File: config.mk
export PLATFORM = ihp-sg13g2
export DESIGN_NAME = serial_field_unpacker
export DESIGN_NICKNAME = d
export VERILOG_FILES = /design/src/rtl/serial_link_pkg.sv /design/src/rtl/field_decode.sv /design/src/rtl/serial_field_unpacker.sv
export SDC_FILE = /design/constraint.sdc
export NUM_CORES = 1
export LEC_CHECK = 0
export CORE_MARGIN = 20
export CORE_UTILIZATION = 50
export CTS_CLUSTER_SIZE = 8
export DETAILED_ROUTE_END_ITERATION = 12
export DONT_BUFFER_PORTS = 1
export PLACE_DENSITY = 0.66
export SLEW_MARGIN = 20
export SYNTH_ARGS = -nofsm -noshare
export SYNTH_HDL_FRONTEND = slang
export SYNTH_SLANG_ARGS = --single-unit
File: constraint.sdc
create_clock -name clk_i -period 4 [get_ports clk_i]
set_input_delay 1.2 -clock clk_i [delete_from_list [all_inputs] [get_ports clk_i]]
set_output_delay 1.2 -clock clk_i [all_outputs]
set_load 0.1 [all_outputs]
File: src/rtl/serial_link_pkg.sv
// Shared definitions for the serialised status link: field offsets, decoded field struct
// and the receive FSM states.
package serial_link_pkg;

  localparam int unsigned LSB_POS = 0;
  localparam int unsigned SEL_LO  = 1;
  localparam int unsigned SEL_W   = 3;
  localparam int unsigned TAG_POS = 4;
  localparam int unsigned PAD_LO  = 5;

  typedef struct packed {
    logic             lsb;
    logic [SEL_W-1:0] sel;
    logic             tag;
    logic             pad_err;
  } fields_t;

  typedef enum logic [0:0] {IDLE, SHIFT} state_e;

endpackage

File: src/rtl/field_decode.sv
// Splits a packed status word into its fields; pad_err flags any non-zero pad bit.
module field_decode
  import serial_link_pkg::*;
#(
  parameter int unsigned WordWidth = 11
) (
  input  logic [WordWidth-1:0] word_i,
  output fields_t              fields_o
);

  logic pad_err;

  // A 5-bit word carries no pad bits at all.
  if (WordWidth > PAD_LO) begin : g_pad
    assign pad_err = |word_i[WordWidth-1:PAD_LO];
  end else begin : g_no_pad
    assign pad_err = 1'b0;
  end

  assign fields_o.lsb     = word_i[LSB_POS];
  assign fields_o.sel     = word_i[SEL_LO +: SEL_W];
  assign fields_o.tag     = word_i[TAG_POS];
  assign fields_o.pad_err = pad_err;

endmodule

File: src/rtl/serial_field_unpacker.sv
// Deserialises LSB-first status frames and presents the decoded fields on a valid/ready port
// backed by a one-entry holding register; frames completing into a full holder are dropped.
module serial_field_unpacker
  import serial_link_pkg::*;
#(
  parameter int unsigned WORD_WIDTH = 11
) (
  input  logic       clk_i,
  input  logic       rst_ni,
  input  logic       in_valid_i,
  input  logic       in_start_i,
  input  logic       in_bit_i,
  output logic       out_valid_o,
  input  logic       out_ready_i,
  output logic       out_lsb_o,
  output logic [2:0] out_sel_o,
  output logic       out_tag_o,
  output logic       out_pad_err_o,
  output logic       out_resync_o,
  output logic [7:0] out_drop_cnt_o
);

  localparam int unsigned CntW = $clog2(WORD_WIDTH);

  state_e                state_q, state_d;
  logic [CntW-1:0]       cnt_q, cnt_d;
  logic [WORD_WIDTH-1:0] shift_q, shift_d;
  fields_t               hold_q, hold_d;
  logic                  valid_q, valid_d;
  logic                  resync_q, resync_d;
  logic [7:0]            drop_q, drop_d;
  logic                  complete;
  fields_t               frame_fields;

  // Decode the word including the bit arriving this cycle so completion loads it directly.
  field_decode #(
    .WordWidth(WORD_WIDTH)
  ) u_field_decode (
    .word_i  (shift_d),
    .fields_o(frame_fields)
  );

  always_comb begin
    state_d  = state_q;
    cnt_d    = cnt_q;
    shift_d  = shift_q;
    resync_d = 1'b0;
    complete = 1'b0;
    unique case (state_q)
      IDLE: begin
        if (in_valid_i && in_start_i) begin
          shift_d    = '0;
          shift_d[0] = in_bit_i;
          cnt_d      = CntW'(1);
          state_d    = SHIFT;
        end
      end
      SHIFT: begin
        if (in_valid_i) begin
          if (in_start_i) begin
            shift_d    = '0;
            shift_d[0] = in_bit_i;
            cnt_d      = CntW'(1);
            resync_d   = 1'b1;
          end else begin
            shift_d[cnt_q] = in_bit_i;
            if (cnt_q == CntW'(WORD_WIDTH - 1)) begin
              complete = 1'b1;
              cnt_d    = '0;
              state_d  = IDLE;
            end else begin
              cnt_d = cnt_q + CntW'(1);
            end
          end
        end
      end
      default: state_d = IDLE;
    endcase
  end

  always_comb begin
    hold_d  = hold_q;
    valid_d = valid_q;
    drop_d  = drop_q;
    if (complete && (!valid_q || out_ready_i)) begin
      hold_d  = frame_fields;
      valid_d = 1'b1;
    end else begin
      if (valid_q && out_ready_i) begin
        valid_d = 1'b0;
      end
      if (complete && drop_q != 8'hFF) begin
        drop_d = drop_q + 8'd1;
      end
    end
  end

  always_ff @(posedge clk_i or negedge rst_ni) begin
    if (!rst_ni) begin
      state_q  <= IDLE;
      cnt_q    <= '0;
      shift_q  <= '0;
      hold_q   <= '0;
      valid_q  <= 1'b0;
      resync_q <= 1'b0;
      drop_q   <= '0;
    end else begin
      state_q  <= state_d;
      cnt_q    <= cnt_d;
      shift_q  <= shift_d;
      hold_q   <= hold_d;
      valid_q  <= valid_d;
      resync_q <= resync_d;
      drop_q   <= drop_d;
    end
  end

  assign out_valid_o    = valid_q;
  assign out_lsb_o      = hold_q.lsb;
  assign out_sel_o      = hold_q.sel;
  assign out_tag_o      = hold_q.tag;
  assign out_pad_err_o  = hold_q.pad_err;
  assign out_resync_o   = resync_q;
  assign out_drop_cnt_o = drop_q;

endmodule

==> results of run 1 <==
==> metal layers <==
layer	up-vias	wire (um)	share of wire	track usage
Metal5	-	0	0	0
Metal4	0	84	0.019	0
Metal1	580	-	-	-
Metal2	529	2260	0.52	0.130
Metal3	23	2030	0.46	0.0837
==> logic make-up after synthesis <==
kind of cell           count (synthesis)  synth area share
AO/OA/AOI/OAI                         35             0.122
XOR/XNOR                               7            0.0368
buffers and inverters                 18            0.0479
flip-flops                            31             0.550
multiplexers                           7            0.0460
AND/OR/NAND/NOR                       60             0.198
==> sequential cells by signal, summed over array words and instances (netlist names) <==
name	count
cnt_q	4
out_valid_o	1
out_drop_cnt_o	8
out_tag_o	1
state_q	1
out_pad_err_o	1
out_resync_o	1
out_lsb_o	1
out_sel_o	3
shift_q	10
==> cells in the final DEF (no fill, tap or decap), types with 5 or more instances in the layout <==
cell      netlist  final
nor2_1          8      8
mux2_1          7      7
dfrbpq_1       31     31
inv_1          10     11
nand2_1        17     17
buf_1           3      6
o21ai_1        19     19
buf_4           2      9
nand3_1         5      5
and2_1          7      7
xnor2_1         5      5
a21oi_1        11     11
==> metrics by stage <==
| stage | worst slack [ns] | util | area [um^2] |
|---|---|---|---|
| finish | 1.90 | 0.570 | 2860 |
| global route | 1.86 | 0.570 | 2860 |
| CTS | 1.94 | 0.570 | 2860 |
| detailed placement | 1.76 | 0.543 | 2730 |
| global placement | 1.81 | 0.543 | 2730 |
| floorplan | 1.80 | - | 2760 |
==> worst paths after layout <==
kind,start,to,slack [ns]
worst min-delay path,shift_q[7],shift_q[7],0.30
worst max-delay path,in_start_i,out_sel_o[2],1.90
worst min register to register,shift_q[7],shift_q[7],0.30
max in group asynchronous,rst_ni,state_q,2.89
worst max register to register,out_valid_o,out_drop_cnt_o[4],2.49
min in group asynchronous,rst_ni,out_drop_cnt_o[1],1.08
==> area by class of cell <==
class | count | share of cell area
repair buffers | 6 | 0.0152
clock buffers | 9 | 0.0456
inverters | 10 | 0.0190
clock inverters | 1 | 0.00190
flip-flops and latches | 31 | 0.530
multi-input cells | 109 | 0.388
==> worst min-delay path: cells and delay by family (launching register included) <==
family             cells  cell delay [ns]
DFF                    1             0.17
and+or+nand+nor        1             0.05
AOI/OAI and AO/OA      1             0.05
==> power by group <==
part	switching, mW	internal [mW]
Clock	0.0690	0.0827
Combinational	0.0502	0.0295
Sequential	0.0156	0.445
==> results.txt, run 1 <==
Final Total Pwr - 692 uW
First-pass DRT Iterations - 4
minimum clock period - 2.10 ns
setup violators final - 0
CTS Sinks - 31
Clock transition at path regs - 0.04 ns
Hold Violations, Final - 0
CTS Buf Count - 9
Cell Chain, Critical Path - nand3b_1 -> buf_1 -> nor2_1 -> nand2_1 -> o21ai_1 -> mux2_1
area delta synth->final - 3.68%
Post-CTS Setup Inserts - 0
ys flop type - dfrbpq_1
drt wl/cell - 26.4 um
area of the multi-input gates - 1110 um^2
CP endpoint kind - flop
Register-to-Register Path Depth - 5
Hold Path Class - reg -> reg
grt total ovfl - 0
most frequent cell after synthesis - dfrbpq_1
hold_buf cts - 0
Die ar. - 13100 um^2
CP Data Arrival Time - 2.20 ns
placed insts - 156
Antenna Cells - 0
Slew HR - 0.804
Synth Register Bits - 31
CP Launch Type - input port
final wirelength - 4.38 mm
cell depth of the worst hold path - 2
Core Rows - 18
Worst-Margin Slew - 0.491 ns
syn nets - 164
DR vias - 1132
Worst Path Buf+Inv - 1
Die Y - 114 um
Layout Nets - 173
largest net degree at the start of global routing - 32
setup TNS - 0 ns
# fillers - 268
max-fanout violation count - 0
vias per cell - 6.82
share of cells above drive strength 1 - 0.0663
Worst path slowest cell - nor2_1
worst clock skew - 0.00536 ns
Tap Count - 0
register area share after synthesis - 0.550
VDD IR max - 1.13 mV
gr usage total - 0.0520
RSZ-0062 raised after global routing - no
post-synth top area share - 0.550
delay-heaviest family, CP - simple AND/OR/NAND/NOR gates
status - complete, no violations
P per Cell Area - 242 nW/um^2
Root Buffer - buf_4
DP HPWL - 3.18 mm
Port Buffers - 0
Core Footprint - 5030 um^2
Clk Latency, worst-skew pair - 0.22 ns
Crit Path Max Fanout - 8
Synth top cells by count - 31 x dfrbpq_1, 19 x o21ai_1, 17 x nand2_1
initial core utilization - 0.549
TritonCTS clock tree - done
critical path depth - 6
WS Path Type - in -> reg
Distinct cells, synth - 26
DRC viols - 0
Placer Congestion - 0.495
Slew Limit Fails - 0
I/O pins - 22
Avg Inst Size Synth - 17.5 um^2
Cell Area, Synth - 2760 um^2
Final Non-Filler Cells - 166
drt initial violations - 58
warnings from Yosys - 1
CP max stage delay - 0.23 ns
vias in the first global route - 1172
top cells by area, synth - dfrbpq_1 55%, o21ai_1 6.2%, mux2_1 4.6%, nand2_1 4.5%, a21oi_1 3.6%
leading area contributor after synthesis - dfrbpq_1
LEAKAGE - 148 nW
initial antenna violation count - 0
H-tree lvl count - 3
WP data required - 4.10 ns
quantity of gates resized following cts - 0
post-synthesis cell count - 158
deepest clock path buffer count - 2
final period utilization - 0.525
Antenna Nets Post-Route - 0
Achievable Freq - 476 MHz
first-pass GRT wire length - 7.24 mm
hold_ws - 0.298 ns
Max-cap violations - 0
Die W - 114 um
Reg area - 1520 um^2
Power figures use the tool's default switching activity.
==> inputs of run 2 (changes only) <==
--- a/config.mk
+++ b/config.mk
@@ -5,6 +5,7 @@
 export SDC_FILE = /design/constraint.sdc
 export NUM_CORES = 1
 export LEC_CHECK = 0
+export ABC_AREA = 1
 export CORE_MARGIN = 20
 export CORE_UTILIZATION = 50
 export CTS_CLUSTER_SIZE = 8
==> constraint.sdc (replaced) <==
create_clock -name clk_i -period 2.2 [get_ports clk_i]
set_input_delay 0.66 -clock clk_i [delete_from_list [all_inputs] [get_ports clk_i]]
set_output_delay 0.66 -clock clk_i [all_outputs]
set_load 0.1 [all_outputs]
==> run 2 against run 1 <==
Clock skew about the same. Non-clock buffer count rose by 3. Total power increased by 77%. Clock power grew 85%.
==> results.txt, run 2 <==
commonest non-fill, non-tap cell in the layout - nand2_1
top cells by area, synth - dfrbpq_1 53%, nand2_1 9.1%, nand3_1 5.9%, o21ai_1 5.6%, nor2_1 4.2%
placed insts - 194
quantity of gates resized following cts - 0
setup TNS - 0 ns
grt total ovfl - 0
Worst path slowest cell - nor2_1
Worst-Margin Slew - 0.495 ns
Placer Congestion - 0.506
Die W - 117 um
mux contribution to synthesized area - 0.0340
Core Footprint - 5480 um^2
routed wl Metal3 - 2.19 mm
I/O pins - 22
Antenna Nets Post-Route - 0
Layout Nets - 211
vias in the first global route - 1236
largest net degree at the start of global routing - 33
# fillers - 304
RSZ-0062 raised after global routing - no
Hold Path Class - reg -> reg
CTS Buf Count - 9
most frequent cell after synthesis - nand2_1
post-synthesis cell count - 188
WS Path Type - in -> reg
Synth Register Bits - 32
Cell Chain, Critical Path - nand2_1 -> nor2_1 -> nand2_2 -> nor2_1 -> nand2_2 -> buf_1 -> xnor2_1
Clk Latency, worst-skew pair - 0.22 ns
Slew HR - 0.803
minimum clock period - 1.53 ns
share of cells above drive strength 1 - 0.108
Port Buffers - 0
hold_ws - 0.294 ns
simple-gate share of the synthesized area - 0.253
drt wl/cell - 22.0 um
Core Rows - 19
Reg with most FFs - shift_q
deepest clock path buffer count - 2
Avg Inst Size Synth - 15.6 um^2
Max-cap violations - 0
Die Y - 117 um
Antenna Cells - 0
status - complete, no violations
Metal4 wire len - 63 um
Post-CTS Setup Inserts - 0
number of flip-flops in the largest register - 11
post-synthesis xor/xnor area fraction - 0.0395
DRT Metal2 WL - 2.21 mm
hold_buf cts - 0
TritonCTS clock tree - done
Hold Violations, Final - 0
largest family of logic cells by synthesized area - simple AND/OR/NAND/NOR gates
CP Data Arrival Time - 1.62 ns
cell depth of the worst hold path - 2
First-pass DRT Iterations - 4
final period utilization - 0.695
syn nets - 194
initial antenna violation count - 0
CP endpoint kind - flop
Distinct cells, synth - 21
Tap Count - 0
Synth top cells by count - 37 x nand2_1, 32 x dfrbpq_1, 22 x inv_1
max-fanout violation count - 0
CP Launch Type - input port
LEAKAGE - 162 nW
DP HPWL - 3.32 mm
worst clock skew - 0.00488 ns
Register-to-Register Path Depth - 7
CTS Sinks - 32
DR vias - 1194
Slew Limit Fails - 0
leading area contributor after synthesis - dfrbpq_1
CP max stage delay - 0.25 ns
Final Non-Filler Cells - 203
most frequent cells in the layout - 37 x nand2_1, 32 x dfrbpq_1, 22 x inv_1, 19 x nand3_1, 18 x o21ai_1
area delta synth->final - 5.31%
drt initial violations - 24
setup violators final - 0
Root Buffer - buf_4
first-pass GRT wire length - 7.24 mm
VDD IR max - 2.58 mV
Cell Area, Synth - 2940 um^2
DRC viols - 0
Die ar. - 13600 um^2
gr usage total - 0.0493
H-tree lvl count - 3
register area share after synthesis - 0.534
warnings from Yosys - 1
post-synth top area share - 0.534
post-route cell area - 3090 um^2
Achievable Freq - 654 MHz
Top Metal Used - Metal4
Post-DP Area - 2960 um^2
Clock transition at path regs - 0.04 ns
final wirelength - 4.47 mm
initial core utilization - 0.536
ys flop type - dfrbpq_1
WP data required - 2.29 ns
Compound-Gate Fraction of Synth Area - 0.0815
vias per cell - 5.88
Crit Path Max Fanout - 8
P per Cell Area - 395 nW/um^2
-- run 2: cell families (layout without fill, tap and decap cells) --
kind of cell / after synthesis / in the layout
xor gates and xnor gates: 8 / 8
buffers and inverters: 26 / 41
DFF: 32 / 32
muxes: 5 / 5
and+or+nand+nor: 91 / 91
AOI/OAI and AO/OA: 26 / 26
-- run 2: final timing paths --
check                      slack [ns]              start                end
min                              0.29            state_q       out_resync_o
max reg2reg                      0.77  out_drop_cnt_o[4]  out_drop_cnt_o[1]
min in group asynchronous        0.54             rst_ni         shift_q[4]
max in group asynchronous        1.64             rst_ni      out_pad_err_o
max                              0.67         in_valid_i  out_drop_cnt_o[0]
min reg2reg                      0.29            state_q       out_resync_o
-- run 2: layout make-up --
cell class | count | area, um^2 | area share
Sequential cell | 32 | 1570 | 0.507
Multi-Input combinational cell | 130 | 1200 | 0.388
Clock buffer | 9 | 131 | 0.0422
Inverter | 23 | 131 | 0.0422
Timing Repair Buffer | 9 | 65.3 | 0.0211
-- run 2: report_power, final --
part           switching, mW  internal [mW]
registers             0.0258          0.827
clock network          0.132          0.149
logic                 0.0611         0.0274
total                  0.219           1.00
-- run 2: per-layer routing --
metal | up-vias | track usage
Metal1 | 660 | -
Metal2 | 524 | 0.117
Metal3 | 10 | 0.0838
Metal4 | 0 | 0
Metal5 | - | 0
-- run 2: critical path: cells and delay by family --
family                    cells  cell delay [ns]
xor gates and xnor gates      1             0.11
buffers and inverters         1             0.16
and+or+nand+nor               5             0.68
-- run 2: per-stage QoR --
stage	total power, mW	worst slack (ns)	utilization
global placement	0.947	0.472	0.541
floorplan	0.928	0.739	-
finish	1.22	0.671	0.564
detailed placement	0.948	0.431	0.541
CTS	1.23	0.665	0.564
global route	1.26	0.573	0.564
